`src/rtl/alu_share_arbiter_pkg.sv`:
```
// ============================================================================
//  Module      : alu_share_arbiter_pkg
//  Description : Shared FSM encoding, ALU flag bit positions and opcodes for
//                the two-port ALU sharing arbiter.
//  Revision    : 1.0 - initial release
// ============================================================================
`default_nettype none

package alu_share_arbiter_pkg;

    typedef enum logic [1:0] {
        ST_IDLE = 2'd0,
        ST_EXEC = 2'd1,
        ST_RESP = 2'd2
    } state_e;

    // Bit positions inside the {N,Z,C,V} flag nibble
    localparam int C_FLAG_N = 3;
    localparam int C_FLAG_Z = 2;
    localparam int C_FLAG_C = 1;
    localparam int C_FLAG_V = 0;

    localparam logic [3:0] C_OP_ADD = 4'd0;
    localparam logic [3:0] C_OP_SUB = 4'd1;
    localparam logic [3:0] C_OP_AND = 4'd2;
    localparam logic [3:0] C_OP_OR  = 4'd3;
    localparam logic [3:0] C_OP_XOR = 4'd4;

endpackage

`default_nettype wire

```
`src/rtl/alu_share_arbiter_rr_arbiter2.sv`:
```
// ============================================================================
//  Module      : alu_share_arbiter_rr_arbiter2
//  Description : Two-input arbiter producing a one-hot grant and winner id.
//                FIXED_PRIO_EN selects fixed priority (port 0 wins ties).
//  Revision    : 1.0 - initial release
// ============================================================================
`default_nettype none

module alu_share_arbiter_rr_arbiter2 (
`ifndef FIXED_PRIO_EN
    input  logic       rr_ptr_i,
`endif
    input  logic       valid0_i,
    input  logic       valid1_i,
    output logic [1:0] grant_o,
    output logic       winner_o
);

    always_comb begin
        grant_o  = 2'b00;
`ifdef FIXED_PRIO_EN
        winner_o = !valid0_i;
`else
        // Ties go to the pointer; a lone requester wins regardless of it
        winner_o = (valid0_i && valid1_i) ? rr_ptr_i : valid1_i;
`endif
        if (valid0_i || valid1_i) begin
            grant_o = winner_o ? 2'b10 : 2'b01;
        end
    end

endmodule

`default_nettype wire

```
`src/rtl/alu_share_arbiter.sv`:
```
// ============================================================================
//  Module      : alu_share_arbiter
//  Description : Shares one ALU between two valid/ready requesters and returns
//                tagged results. Macro FIXED_PRIO_EN: fixed priority, no rr_ptr.
//  Revision    : 1.0 - initial release
// ============================================================================
`default_nettype none

module alu_share_arbiter
    import alu_share_arbiter_pkg::*;
#(
    parameter int W       = 32,
    parameter int OPW     = 4,
    parameter int ALU_LAT = 1
) (
    input  logic           clk,
    input  logic           rst,
    input  logic           req0_valid,
    output logic           req0_ready,
    input  logic [W-1:0]   req0_a,
    input  logic [W-1:0]   req0_b,
    input  logic [OPW-1:0] req0_op,
    input  logic           req1_valid,
    output logic           req1_ready,
    input  logic [W-1:0]   req1_a,
    input  logic [W-1:0]   req1_b,
    input  logic [OPW-1:0] req1_op,
    output logic           alu_sel,
    output logic [W-1:0]   alu_a,
    output logic [W-1:0]   alu_b,
    output logic [OPW-1:0] alu_op,
    input  logic [W-1:0]   alu_result,
    input  logic [3:0]     alu_flags,
    output logic           rsp_valid,
    input  logic           rsp_ready,
    output logic           rsp_id,
    output logic [W-1:0]   rsp_result,
    output logic [3:0]     rsp_flags
);

    localparam logic [3:0] C_LAT_INIT = 4'(ALU_LAT - 1);

    state_e         state_q, state_d;
    logic           alu_sel_q, alu_sel_d;
    logic [W-1:0]   alu_a_q, alu_a_d;
    logic [W-1:0]   alu_b_q, alu_b_d;
    logic [OPW-1:0] alu_op_q, alu_op_d;
    logic           rsp_valid_q, rsp_valid_d;
    logic           rsp_id_q, rsp_id_d;
    logic [W-1:0]   rsp_result_q, rsp_result_d;
    logic [3:0]     rsp_flags_q, rsp_flags_d;
    logic [3:0]     lat_cnt_q, lat_cnt_d;
`ifndef FIXED_PRIO_EN
    logic           rr_ptr_q, rr_ptr_d;
`endif

    logic [1:0]     w_grant;
    logic           w_winner;
    logic           w_idle;
    logic           w_accept;

    alu_share_arbiter_rr_arbiter2 u_arb (
`ifndef FIXED_PRIO_EN
        .rr_ptr_i (rr_ptr_q),
`endif
        .valid0_i (req0_valid),
        .valid1_i (req1_valid),
        .grant_o  (w_grant),
        .winner_o (w_winner)
    );

    // Readys are also masked while reset is held so nothing is offered then
    assign w_idle     = (state_q == ST_IDLE) && !rst;
    assign req0_ready = w_idle && w_grant[0];
    assign req1_ready = w_idle && w_grant[1];
    assign w_accept   = w_idle && (w_grant != 2'b00);

    always_comb begin
        state_d      = state_q;
        alu_sel_d    = alu_sel_q;
        alu_a_d      = alu_a_q;
        alu_b_d      = alu_b_q;
        alu_op_d     = alu_op_q;
        rsp_valid_d  = rsp_valid_q;
        rsp_id_d     = rsp_id_q;
        rsp_result_d = rsp_result_q;
        rsp_flags_d  = rsp_flags_q;
        lat_cnt_d    = lat_cnt_q;
`ifndef FIXED_PRIO_EN
        rr_ptr_d     = rr_ptr_q;
`endif
        case (state_q)
            ST_IDLE: begin
                if (w_accept) begin
                    alu_sel_d = w_winner;
                    rsp_id_d  = w_winner;
                    alu_a_d   = w_winner ? req1_a  : req0_a;
                    alu_b_d   = w_winner ? req1_b  : req0_b;
                    alu_op_d  = w_winner ? req1_op : req0_op;
                    lat_cnt_d = C_LAT_INIT;
                    state_d   = ST_EXEC;
                end
            end
            ST_EXEC: begin
                if (lat_cnt_q == 4'd0) begin
                    rsp_result_d = alu_result;
                    rsp_flags_d  = alu_flags;
                    rsp_valid_d  = 1'b1;
                    state_d      = ST_RESP;
                end else begin
                    lat_cnt_d = lat_cnt_q - 4'd1;
                end
            end
            ST_RESP: begin
                if (rsp_ready) begin
                    rsp_valid_d = 1'b0;
`ifndef FIXED_PRIO_EN
                    rr_ptr_d    = ~rsp_id_q;
`endif
                    state_d     = ST_IDLE;
                end
            end
            default: state_d = ST_IDLE;
        endcase
    end

    always_ff @(posedge clk) begin
        if (rst) begin
            state_q      <= ST_IDLE;
            alu_sel_q    <= 1'b0;
            alu_a_q      <= '0;
            alu_b_q      <= '0;
            alu_op_q     <= '0;
            rsp_valid_q  <= 1'b0;
            rsp_id_q     <= 1'b0;
            rsp_result_q <= '0;
            rsp_flags_q  <= 4'd0;
            lat_cnt_q    <= 4'd0;
`ifndef FIXED_PRIO_EN
            rr_ptr_q     <= 1'b0;
`endif
        end else begin
            state_q      <= state_d;
            alu_sel_q    <= alu_sel_d;
            alu_a_q      <= alu_a_d;
            alu_b_q      <= alu_b_d;
            alu_op_q     <= alu_op_d;
            rsp_valid_q  <= rsp_valid_d;
            rsp_id_q     <= rsp_id_d;
            rsp_result_q <= rsp_result_d;
            rsp_flags_q  <= rsp_flags_d;
            lat_cnt_q    <= lat_cnt_d;
`ifndef FIXED_PRIO_EN
            rr_ptr_q     <= rr_ptr_d;
`endif
        end
    end

    assign alu_sel    = alu_sel_q;
    assign alu_a      = alu_a_q;
    assign alu_b      = alu_b_q;
    assign alu_op     = alu_op_q;
    assign rsp_valid  = rsp_valid_q;
    assign rsp_id     = rsp_id_q;
    assign rsp_result = rsp_result_q;
    assign rsp_flags  = rsp_flags_q;

endmodule

`default_nettype wire

```
`config.mk`:
```
export PLATFORM = asap7
export DESIGN_NAME = alu_share_arbiter
export DESIGN_NICKNAME = d
export VERILOG_FILES = /design/src/rtl/alu_share_arbiter_pkg.sv /design/src/rtl/alu_share_arbiter_rr_arbiter2.sv /design/src/rtl/alu_share_arbiter.sv
export SDC_FILE = /design/constraint.sdc
export NUM_CORES = 1
export LEC_CHECK = 0
export ABC_AREA = 1
export BUFFER_PORTS_ARGS = -buffer_cell BUFx2_ASAP7_75t_R
export CORE_ASPECT_RATIO = 0.6
export CORE_MARGIN = 2.5
export CORE_UTILIZATION = 47
export CORNER = BC
export CTS_CLUSTER_DIAMETER = 40
export DETAILED_ROUTE_END_ITERATION = 8
export PLACE_DENSITY_LB_ADDON = 0.12
export REMOVE_ABC_BUFFERS = 1
export SKIP_LAST_GASP = 1
export SYNTH_ARGS = -nofsm -noshare
export SYNTH_HDL_FRONTEND = slang
export SYNTH_SLANG_ARGS = --single-unit
```
`constraint.sdc`:
```
# times in ps, capacitances in fF
create_clock -name clk -period 510 [get_ports clk]
set_input_delay 102 -clock clk [delete_from_list [all_inputs] [get_ports clk]]
set_output_delay 102 -clock clk [all_outputs]
set_load 1 [all_outputs]
```
==> summary.txt, run 1 <==
Floorplanning
  • Die Wd: 23.2 µm
  • FP Rows: 39
  • Starting Density: 49.0%
  • Core footprint: 191 µm²
  • Die Y: 15.9 µm
  • I/O pin count: 286
  • Die ar.: 370 µm²

STA
  • Post-route minimum period: 362 ps
  • Worst-margin pin slew: 230 ps
  • Slew Viols, Final: 0
  • Final period util: 70.9%
  • Slew margin rel.: 28.2%
  • Hold Violations, Final: 0
  • RSZ-0062 raised after global routing: false
  • Final setup violating endpoints: 0
  • Max Fclk: 2760 MHz
  • Worst-case clock skew: 3.39 ps

Critical path
  • Kind of critical path: in -> out
  • CP cell instances: BUFx2 > NOR2x2 > INVx1 > NAND2x2 > NOR2x1 > BUFx2
  • CP startpoint: req1_valid
  • Critical-path top delay cell: NAND2x2
  • Crit path launch type: input pin
  • Critical path peak fanout: 25
  • Worst setup EP type: output pin
  • Flop2flop setup slack: 237 ps
  • FF-to-FF Start: state_q[1]
  • CP Data Arrival Time: 260 ps
  • Most used cell along the critical path: BUFx2
  • Slowest stage delay, CP: 52 ps
  • Req. time, crit path: 408 ps

Power and ir drop
  • Leak: 65.1 nW
  • Pwr Total: 0.00104 W
  • Peak supply drop: 2340 µV
  • Pwr Density: 8910 nW/µm²

Cells and area
  • Register area: 33.0 µm²
  • Final Non-Filler Cells: 1097
  • Layout cell share with drive strength beyond 1: 33.1%
  • P&R area growth vs syn: 24.6%
  • Fin nets: 1186
  • # fillers: 1112
  • Ant diodes: 0
  • Multi-input logic area: 47.7 µm²

CTS
  • Reg clk slew, reported paths: 10 ps
  • Setup repair bufs after CTS: 0
  • # clock sinks: 113
  • Skew-Pair Late Insertion Delay: 61 ps
  • Hold Buf Count CTS: 0
  • CTS H-tree depth: 4
  • Resized cells post-CTS: 0
  • Clock Tree Root: BUFx4
  • Total CTS buffers: 17
  • Clk buf depth: 2
  • CTS tree: done

Placed design
  • Inst Count DP: 1068
  • Final HPWL DP: 2050 µm
  • GPL Wtd Cong: 0.548
  • Port bufs: 285

Logic synthesis
  • Post-Syn Area per Cell: 0.124 µm²
  • Synth cell types: 22
  • Sequential area share after synthesis: 35.2%
  • Synth top area share: 35.2%
  • Syn. warnings: 1
  • Synth area leaders: DFFHQNx1, AOI21x1, OAI21x1, INVx1, NAND2x1
  • Flops & latches, synth: 113
  • Post-Syn Instances: 754
  • Synth area leader: DFFHQNx1
  • Cell area after synthesis: 93.7 µm²

Drt
  • Via count: 7104
  • Vias/cell: 6.48
  • M3 WL: 975 µm
  • DRC Markers: 0
  • Wire length on M4: 377 µm
  • Routed Wire Length: 2550 µm
  • Routed length per instance: 2.33 µm
  • Drt pass-1 iters: 4
  • Antenna viol nets, final: 0
  • Initial drt markers: 143
  • Wire length on M2: 828 µm

Global route
  • GRT overflow: 0
  • First-pass GRT wire length: 3770 µm
  • Number of global-route vias before repair: 6645
  • Largest net degree at the start of global routing: 63
  • GRT Total Usage: 8.30%

Worst hold path
  • Hold Startpoint: rsp_result[31]
  • Tightest Hold Check Type: reg -> reg

Run status
  • Status: complete, no violations

Flow run
  • Max_cap viols: 0
==> state kept, by name, indices dropped and copies added, names as in the netlist <==
signal,count
rr_ptr_q,1
rsp_id,1
rsp_valid,1
rsp_result,32
alu_a,32
state_q,2
lat_cnt_q,4
alu_op,4
rsp_flags,4
alu_b,32
==> per-layer routing <==
layer	GRT usage, %	part of all wire, %
M3	13.3	38
M7	0	0
M6	0	0
M4	6.64	15
M2	15.1	32
M5	6.78	14
==> path summary, 6_finish.rpt <==
path               endpoint  cells after the start
max reg2reg       alu_a[11]                      6
min reg2reg  rsp_result[31]                      1
min          rsp_result[31]                      1
max              req0_ready                      6
==> Yosys cell counts, drive strengths merged <==
cell / count
INV: 156
NOR2: 29
OA21: 2
AND2: 2
AO21: 1
DFFHQN: 113
NAND3: 26
NAND2: 55
AND3: 39
NOR3: 2
OR3: 1
OAI21: 122
OA211: 1
BUF: 59
AOI21: 146
==> cell families (layout without fill, tap and decap cells) <==
kind of cell,after synthesis,in the layout,share of synthesized area [%]
AOI/OAI and AO/OA,272,272,33.8
buffers and inverters,215,480,14.0
DFF,113,113,35.2
and+or+nand+nor,154,154,17.0
==> worst max-delay path: cells and delay by family <==
family                 cells  cell delay [ps]
buffers and inverters      3               61
AND/OR/NAND/NOR            3               86
==> layout make-up <==
| type | instances | share of cell area (%) |
|---|---|---|
| well taps | 78 | 1.95 |
| flip-flops and latches | 113 | 28.2 |
| clock buffers | 27 | 4.25 |
| repair buffers | 295 | 18.8 |
| multi-input cells | 426 | 40.8 |
| inverters | 156 | 5.86 |
| clock inverters | 2 | 0.125 |
==> where the power goes <==
group	internal [W]	total, W	switching, W
registers	0.000379	0.000393	0.0000136
logic	0.000103	0.000244	0.000141
clock network	0.000265	0.000404	0.000138
total	0.000747	0.00104	0.000293
==> cell usage in the layout, fill, tap and decap left out <==
cell	count
NOR3x2	1
OA211x2	1
NAND2x1	50
OA21x2	2
INVx1	155
BUFx3	6
AND3x1	39
INVx3	2
BUFx12	4
NAND3x1	26
OAI21x1	122
NOR2x1	28
BUFx10	16
DFFHQNx1	113
AOI21x1	146
NOR2x2	1
AND2x2	2
BUFx4f	5
BUFx6f	4
AO21x1	1
INVx2	1
NAND2x2	5
BUFx2	286
OR3x1	1
NOR3x1	1
BUFx4	1
==> per-stage QoR <==
step / hold WS, ps / worst slack [ps] / cell area (µm²) / TNS (ps) / utilization [%]
after floorplan: 35.2 / -10.5 / 87.4 / -251 / -
after global placement: 36.0 / 152 / 112 / 0 / 58.4
after detailed placement: 36.2 / 152 / 112 / 0 / 58.4
after CTS: 36.5 / 152 / 117 / 0 / 61.1
after global routing: 37.0 / 142 / 117 / 0 / 61.1
final: 36.2 / 148 / 117 / 0 / 61.1
(Power assumes the default switching activity.)
==> inputs of run 2 (changes only) <==
==> constraint.sdc (replaced) <==
# times in ps, capacitances in fF
create_clock -name clk -period 350 [get_ports clk]
set_input_delay 70 -clock clk [delete_from_list [all_inputs] [get_ports clk]]
set_output_delay 70 -clock clk [all_outputs]
set_load 1 [all_outputs]
==> run 2 against run 1 <==
Compared with the run above:
- clock skew rose by 2.6 ps
- non-clock buffer count rose by 6
- via count rose by 0.75%
- setup slack got worse by 57 ps
- highest routed layer unchanged
- register-to-register slack got worse by 130 ps
- cell count rose by 0.82%
- sequential share of layout area fell by 0.55 points
- largest power group unchanged
- global-route usage barely moved
==> summary.txt, run 2 (same netlist as run 1, synthesis figures left out) <==
CTS
  • Resized cells post-CTS: 0 (unchanged)
  • CTS tree: done
  • CTS H-tree depth: 4 (unchanged)
  • Skew-Pair Late Insertion Delay: 63 ps (about the same)
  • Total CTS buffers: 17 (unchanged)
  • # clock sinks: 113 (unchanged)
  • Reg clk slew, reported paths: 16 ps (+6 ps)
  • Setup repair bufs after CTS: 0 (unchanged)
  • Hold Buf Count CTS: 0 (unchanged)
  • Clk buf depth: 2 (unchanged)
  • Clock Tree Root: BUFx4

Cells and area
  • Fin nets: 1192 (+0.51%)
  • Final Non-Filler Cells: 1106 (+0.82%)
  • Ant diodes: 0 (unchanged)
  • # fillers: 1100 (-1.1%)
  • P&R area growth vs syn: 27.0%
  • Most frequent cells in the layout: BUFx2, INVx1, AOI21x1
  • Most common cell after layout, fill and taps aside: BUFx2
  • Design Area, Final: 119 µm² (+2.0%)
  • Layout cell share with drive strength beyond 1: 33.7% (+0.59 points)

Drt
  • Antenna viol nets, final: 0 (unchanged)
  • Initial drt markers: 113 (-21%)
  • Vias/cell: 6.47 (about the same)
  • Drt pass-1 iters: 4 (unchanged)
  • Routed length per instance: 2.35 µm (+0.90%)
  • Routed Wire Length: 2600 µm (+1.7%)
  • DRC Markers: 0 (unchanged)
  • Via count: 7157 (+0.75%)

STA
  • Hold Violations, Final: 0 (unchanged)
  • Worst-margin pin slew: 214 ps (-15.4 ps)
  • Worst-case clock skew: 5.96 ps (+2.56 ps)
  • Max Fclk: 3860 MHz
  • Final period util: 74.0%
  • Final worst setup slack: 91.0 ps (-57.3 ps)
  • RSZ-0062 raised after global routing: false
  • Slew margin rel.: 33.0% (+4.8 points)
  • Post-route minimum period: 259 ps
  • Setup Total Neg Slack: 0 ps (unchanged)
  • Final setup violating endpoints: 0 (unchanged)
  • Slew Viols, Final: 0 (unchanged)

Floorplanning
  • I/O pin count: 286 (unchanged)
  • Core footprint: 191 µm² (unchanged)
  • Die ar.: 370 µm² (unchanged)
  • FP Rows: 39 (unchanged)
  • Die Wd: 23.2 µm (unchanged)
  • Starting Density: 49.0% (unchanged)
  • Die Y: 15.9 µm (unchanged)

Power and ir drop
  • Pwr Total: 0.00156 W (+50%)
  • Pwr Density: 13100 nW/µm² (+47%)
  • Peak supply drop: 5160 µV (+120%)
  • Leak: 66.4 nW (+2.1%)

Global route
  • GRT Total Usage: 8.32% (+0.024 points)
  • Number of global-route vias before repair: 6861 (+3.3%)
  • Largest net degree at the start of global routing: 77 (+22%)
  • GRT overflow: 0 (unchanged)
  • First-pass GRT wire length: 3850 µm (+2.2%)
  • Global routing usage on M3: 13.8% (+0.58 points)
  • GR peak layer: M2
  • M2 Resource Use GR: 15.1% (about the same)
  • M4 Usage GRT: 6.27% (-0.37 points)

Critical path
  • Flop2flop setup slack: 106 ps (-131 ps)
  • Crit path launch type: input pin
  • Critical path peak fanout: 19 (-24%)
  • CP Data Arrival Time: 189 ps (-71 ps)
  • Kind of critical path: in -> out
  • Worst setup EP type: output pin
  • Req. time, crit path: 280 ps (-128 ps)

Placed design
  • Port bufs: 285 (unchanged)
  • Final HPWL DP: 2080 µm (+1.5%)
  • Pre-CTS setup slack: 66.0 ps (-85.6 ps)
  • Placed Area: 112 µm² (+0.68%)
  • GPL Wtd Cong: 0.544 (-0.84%)
  • Inst Count DP: 1074 (+0.56%)

Flow run
  • Max_cap viols: 0 (unchanged)

Worst hold path
  • Tightest Hold Check Type: in -> reg

Run status
  • Status: complete, no violations
## run 2: changes by cell type in the layout (fill, tap and decap cells not counted), sizes merged
cell | before | now
CKINVDC | 0 | 5
INV | 158 | 163
BUF | 322 | 321
## run 2: worst paths after layout
| kind | startpoint | end | cells past startpoint |
|---|---|---|---|
| worst max-delay path | rst | req0_ready | 5 |
| worst min register to register | rsp_result[10] | rsp_result[10] | 1 |
| worst max register to register | state_q[1] | alu_a[3] | 6 |
| worst min-delay path | req1_b[21] | alu_b[21] | 3 |
## run 2: final cells by class
type                       count  area [µm²]  area share (%)
clock buffer                  20        4.27            3.59
multi-input combinational    426        47.7            40.0
tap                           78        2.27            1.91
clock inverter                12        2.39            2.01
timing repair buffer         301        22.6            19.0
inverter                     156        6.84            5.74
sequential                   113        33.0            27.7
## run 2: per-stage QoR
stage / util, % / hold WS, ps
2_1_floorplan: - / 35.2
3_3_place_gp: 58.8 / 35.8
3_5_place_dp: 58.8 / 36.2
4_1_cts: 62.3 / 20.8
5_1_grt: 62.3 / 18.9
6_report: 62.3 / 20.7
## run 2: report_power, final
| part | total [W] | switching (W) | internal, W |
|---|---|---|---|
| Clock | 0.000642 | 0.000267 | 0.000375 |
| Sequential | 0.000571 | 0.0000199 | 0.000551 |
| Combinational | 0.000352 | 0.000206 | 0.000146 |
| Total | 0.00156 | 0.000493 | 0.00107 |
## run 2: routing by layer
metal | wire length [µm] | up-vias
M7 | 0 | -
M4 | 374 | 231
M5 | 368 | 0
M1 | - | 2920
M3 | 1020 | 449
M2 | 837 | 3557
M6 | 0 | 0
## run 2: worst max-delay path: stages
cell	delay, ps
BUFx2	43
NOR2x1	30
NAND2x2	15
NOR2x1	8
BUFx2	16
==> inputs of run 3 (changes only) <==
--- a/config.mk
+++ b/config.mk
@@ -5,7 +5,7 @@
 export SDC_FILE = /design/constraint.sdc
 export NUM_CORES = 1
 export LEC_CHECK = 0
-export ABC_AREA = 1
+export ABC_AREA = 0
 export BUFFER_PORTS_ARGS = -buffer_cell BUFx2_ASAP7_75t_R
 export CORE_ASPECT_RATIO = 0.6
 export CORE_MARGIN = 2.5
==> constraint.sdc (replaced) <==
# times in ps, capacitances in fF
create_clock -name clk -period 270 [get_ports clk]
set_input_delay 54 -clock clk [delete_from_list [all_inputs] [get_ports clk]]
set_output_delay 54 -clock clk [all_outputs]
set_load 1 [all_outputs]
==> run 3 against run 2 <==
Compared with the run above:
- combinational power about the same
- first-iteration DRC count increased by 71%
- global-route usage grew 0.26 points
- largest power group unchanged
- wire length decreased by 11%
- critical path type is now reg -> out
- register-to-register slack worse by 50 ps
==> summary.txt, run 3 <==
Run status
  • Status: complete, no violations

Drt
  • Initial drt markers: 193 (+71%)
  • Antenna viol nets, final: 0 (unchanged)
  • Via count: 6288 (-12%)
  • Routed length per instance: 2.48 µm (+5.8%)
  • Drt pass-1 iters: 4 (unchanged)
  • Vias/cell: 6.75 (+4.4%)
  • DRC Markers: 0 (unchanged)
  • Routed Wire Length: 2310 µm (-11%)

CTS
  • CTS tree: done
  • Setup repair bufs after CTS: 0 (unchanged)
  • CTS H-tree depth: 4 (unchanged)
  • Reg clk slew, reported paths: 12 ps (-4 ps)
  • Clock Tree Root: BUFx4
  • Hold Buf Count CTS: 0 (unchanged)
  • Clk buf depth: 2 (unchanged)
  • Skew-Pair Late Insertion Delay: 60 ps (-3 ps)
  • Total CTS buffers: 17 (unchanged)
  • Resized cells post-CTS: 0 (unchanged)
  • # clock sinks: 113 (unchanged)

Logic synthesis
  • Syn. warnings: 1 (unchanged)
  • Sequential area share after synthesis: 44.9% (+9.7 points)
  • Cell with the most instances after synthesis: DFFHQNx1
  • Synth area leader: DFFHQNx1
  • Flops & latches, synth: 113 (unchanged)
  • Compound-Gate Fraction of Synth Area: 26.1% (-7.7 points)
  • Simple-Gate Fraction of Synth Area: 16.2% (-0.84 points)
  • Synth top area share: 44.9% (+9.7 points)
  • Post-Syn Area per Cell: 0.127 µm² (+2.0%)
  • Synth cell types: 28 (+27%)
  • Post-Syn Instances: 579 (-23%)
  • Top cells by count, synth: DFFHQNx1, INVx1, AO21x1
  • Largest family of logic cells by synthesized area: compound AO/OA/AOI/OAI gates
  • Synth area leaders: DFFHQNx1, AO221x1, AO21x1, INVx1, OA211x2
  • Area share of fa/ha/maj cells after synthesis: 0% (unchanged)
  • Async set-reset flop share out of synthesis: 0% (unchanged)
  • XOR/XNOR Fraction of Synth Area: 0% (unchanged)
  • Cell area after synthesis: 73.4 µm² (-22%)
  • Ys flop type: DFFHQNx1

Global route
  • Largest net degree at the start of global routing: 41 (-47%)
  • First-pass GRT wire length: 3360 µm (-13%)
  • GRT overflow: 0 (unchanged)
  • Number of global-route vias before repair: 5965 (-13%)
  • GRT Total Usage: 8.58% (+0.26 points)

STA
  • Worst-case clock skew: 3.73 ps (-2.23 ps)
  • Final period util: 86.5%
  • Slew Viols, Final: 0 (unchanged)
  • Setup Total Neg Slack: 0 ps (unchanged)
  • Worst-margin pin slew: 99.2 ps (-115 ps)
  • Final setup violating endpoints: 0 (unchanged)
  • Hold Violations, Final: 0 (unchanged)
  • RSZ-0062 raised after global routing: false
  • Worst hold margin: 7.36 ps (-13.4 ps)
  • Max Fclk: 4280 MHz
  • Post-route minimum period: 234 ps
  • Slew margin rel.: 69.0% (+36 points)
  • Final worst setup slack: 36.5 ps (-54.5 ps)

Critical path
  • Critical path endpoint: req1_ready
  • Crit path launch type: flip-flop
  • Flop2flop setup slack: 56 ps (-50 ps)
  • Critical path peak fanout: 3 (-16)
  • Slowest stage delay, CP: 42 ps (about the same)
  • Req. time, crit path: 216 ps (-64 ps)
  • Crit path depth: 4 (-1)
  • Reg2reg end: rsp_result[8]
  • Crit path max-delay family: simple AND/OR/NAND/NOR gates
  • Kind of critical path: reg -> out
  • CP Buf/Inv Count: 1 (-1)
  • Worst setup EP type: output pin
  • Critical-path top delay cell: DFFHQNx1
  • Worst reg2reg path depth: 5 (-1)
  • CP cell instances: AND2x2 > NOR2x1 > AND4x1 > BUFx2
  • CP startpoint: rr_ptr_q
  • CP Data Arrival Time: 180 ps (-9 ps)
  • FF-to-FF Start: state_q[1]

Power and ir drop
  • Leak: 61.0 nW (-8.1%)
  • Pwr Total: 0.00196 W (+25%)
  • Peak supply drop: 9160 µV (+78%)
  • Pwr Density: 19800 nW/µm² (+51%)

Floorplanning
  • Die Wd: 21.1 µm (-9.0%)
  • Starting Density: 48.3% (-0.78 points)
  • Core footprint: 152 µm² (-20%)
  • FP Rows: 35 (-10%)
  • Die ar.: 310 µm² (-16%)
  • I/O pin count: 286 (unchanged)
  • Die Y: 14.7 µm (-7.9%)

Worst hold path
  • Tightest Hold Check Type: in -> reg

Cells and area
  • Ant diodes: 0 (unchanged)
  • Most common cell after layout, fill and taps aside: BUFx2
  • Layout cell share with drive strength beyond 1: 51.7% (+18 points)
  • Final Non-Filler Cells: 931 (-16%)
  • # fillers: 813 (-26%)
  • Fin nets: 1026 (-14%)
  • Most frequent cells in the layout: BUFx2, DFFHQNx1, INVx1
  • P&R area growth vs syn: 34.8%

Placed design
  • GPL Wtd Cong: 0.543 (about the same)
  • Inst Count DP: 900 (-16%)
  • Final HPWL DP: 1870 µm (-10%)
  • Port bufs: 285 (unchanged)
  • Pre-CTS setup slack: 42.6 ps (-23.4 ps)

Flow run
  • Max_cap viols: 0 (unchanged)
## run 3: cell families after synthesis
kind of cell | Yosys count
flip-flops | 113
AND/OR/NAND/NOR | 132
AO/OA/AOI/OAI | 174
buffers and inverters | 160
## run 3: how the worst min path moves through the flow
stage                     cells past startpoint          from  slack [ps]            to
after global placement                        2  lat_cnt_q[3]          46  lat_cnt_q[3]
after detailed placement                      2  lat_cnt_q[3]          47  lat_cnt_q[3]
final                                         2    req1_op[1]           7     alu_op[1]
after CTS                                     2    req1_op[1]           6     alu_op[1]
after global routing                          2    req1_b[12]           5     alu_b[12]
after floorplan                               2  lat_cnt_q[3]          45  lat_cnt_q[3]
## run 3: layout make-up
cell class | count | area (µm²) | share of cell area, %
repair buffers | 297 | 21.9 | 22.2
clock buffers | 27 | 5.60 | 5.66
clock inverters | 4 | 0.321 | 0.324
inverters | 114 | 5.04 | 5.10
flip-flops and latches | 113 | 33.0 | 33.3
multi-input cells | 306 | 31.0 | 31.4
well taps | 70 | 2.04 | 2.06
## run 3: power by group
part           switching, W  leakage, nW  total, W  internal (W)
clock network      0.000277         5.57  0.000862      0.000585
logic              0.000159         37.1  0.000353      0.000194
registers         0.0000250         18.3  0.000745      0.000719
## run 3: layer usage
metal | wire (µm) | track usage [%] | vias to the layer above
M7 | 0 | 0 | -
M3 | 849 | 13.6 | 546
M4 | 390 | 6.97 | 187
M6 | 0 | 0 | 0
M5 | 305 | 6.30 | 0
M1 | - | - | 2472
M2 | 766 | 16.2 | 3083
## run 3: worst reg2reg max path: stages (launching register included)
cell and delay, ps:
DFFHQNx1 62, INVx2 13, OR4x2 55, BUFx6f 38, NAND2x1 18, OA211x2 20
## run 3: stage by stage
stage	utilization [%]	instance area (µm²)
detailed placement	61.2	93.0
finish	65.1	98.9
CTS	65.1	98.9
global route	65.1	98.9
floorplan	-	69.0
global placement	61.2	93.0
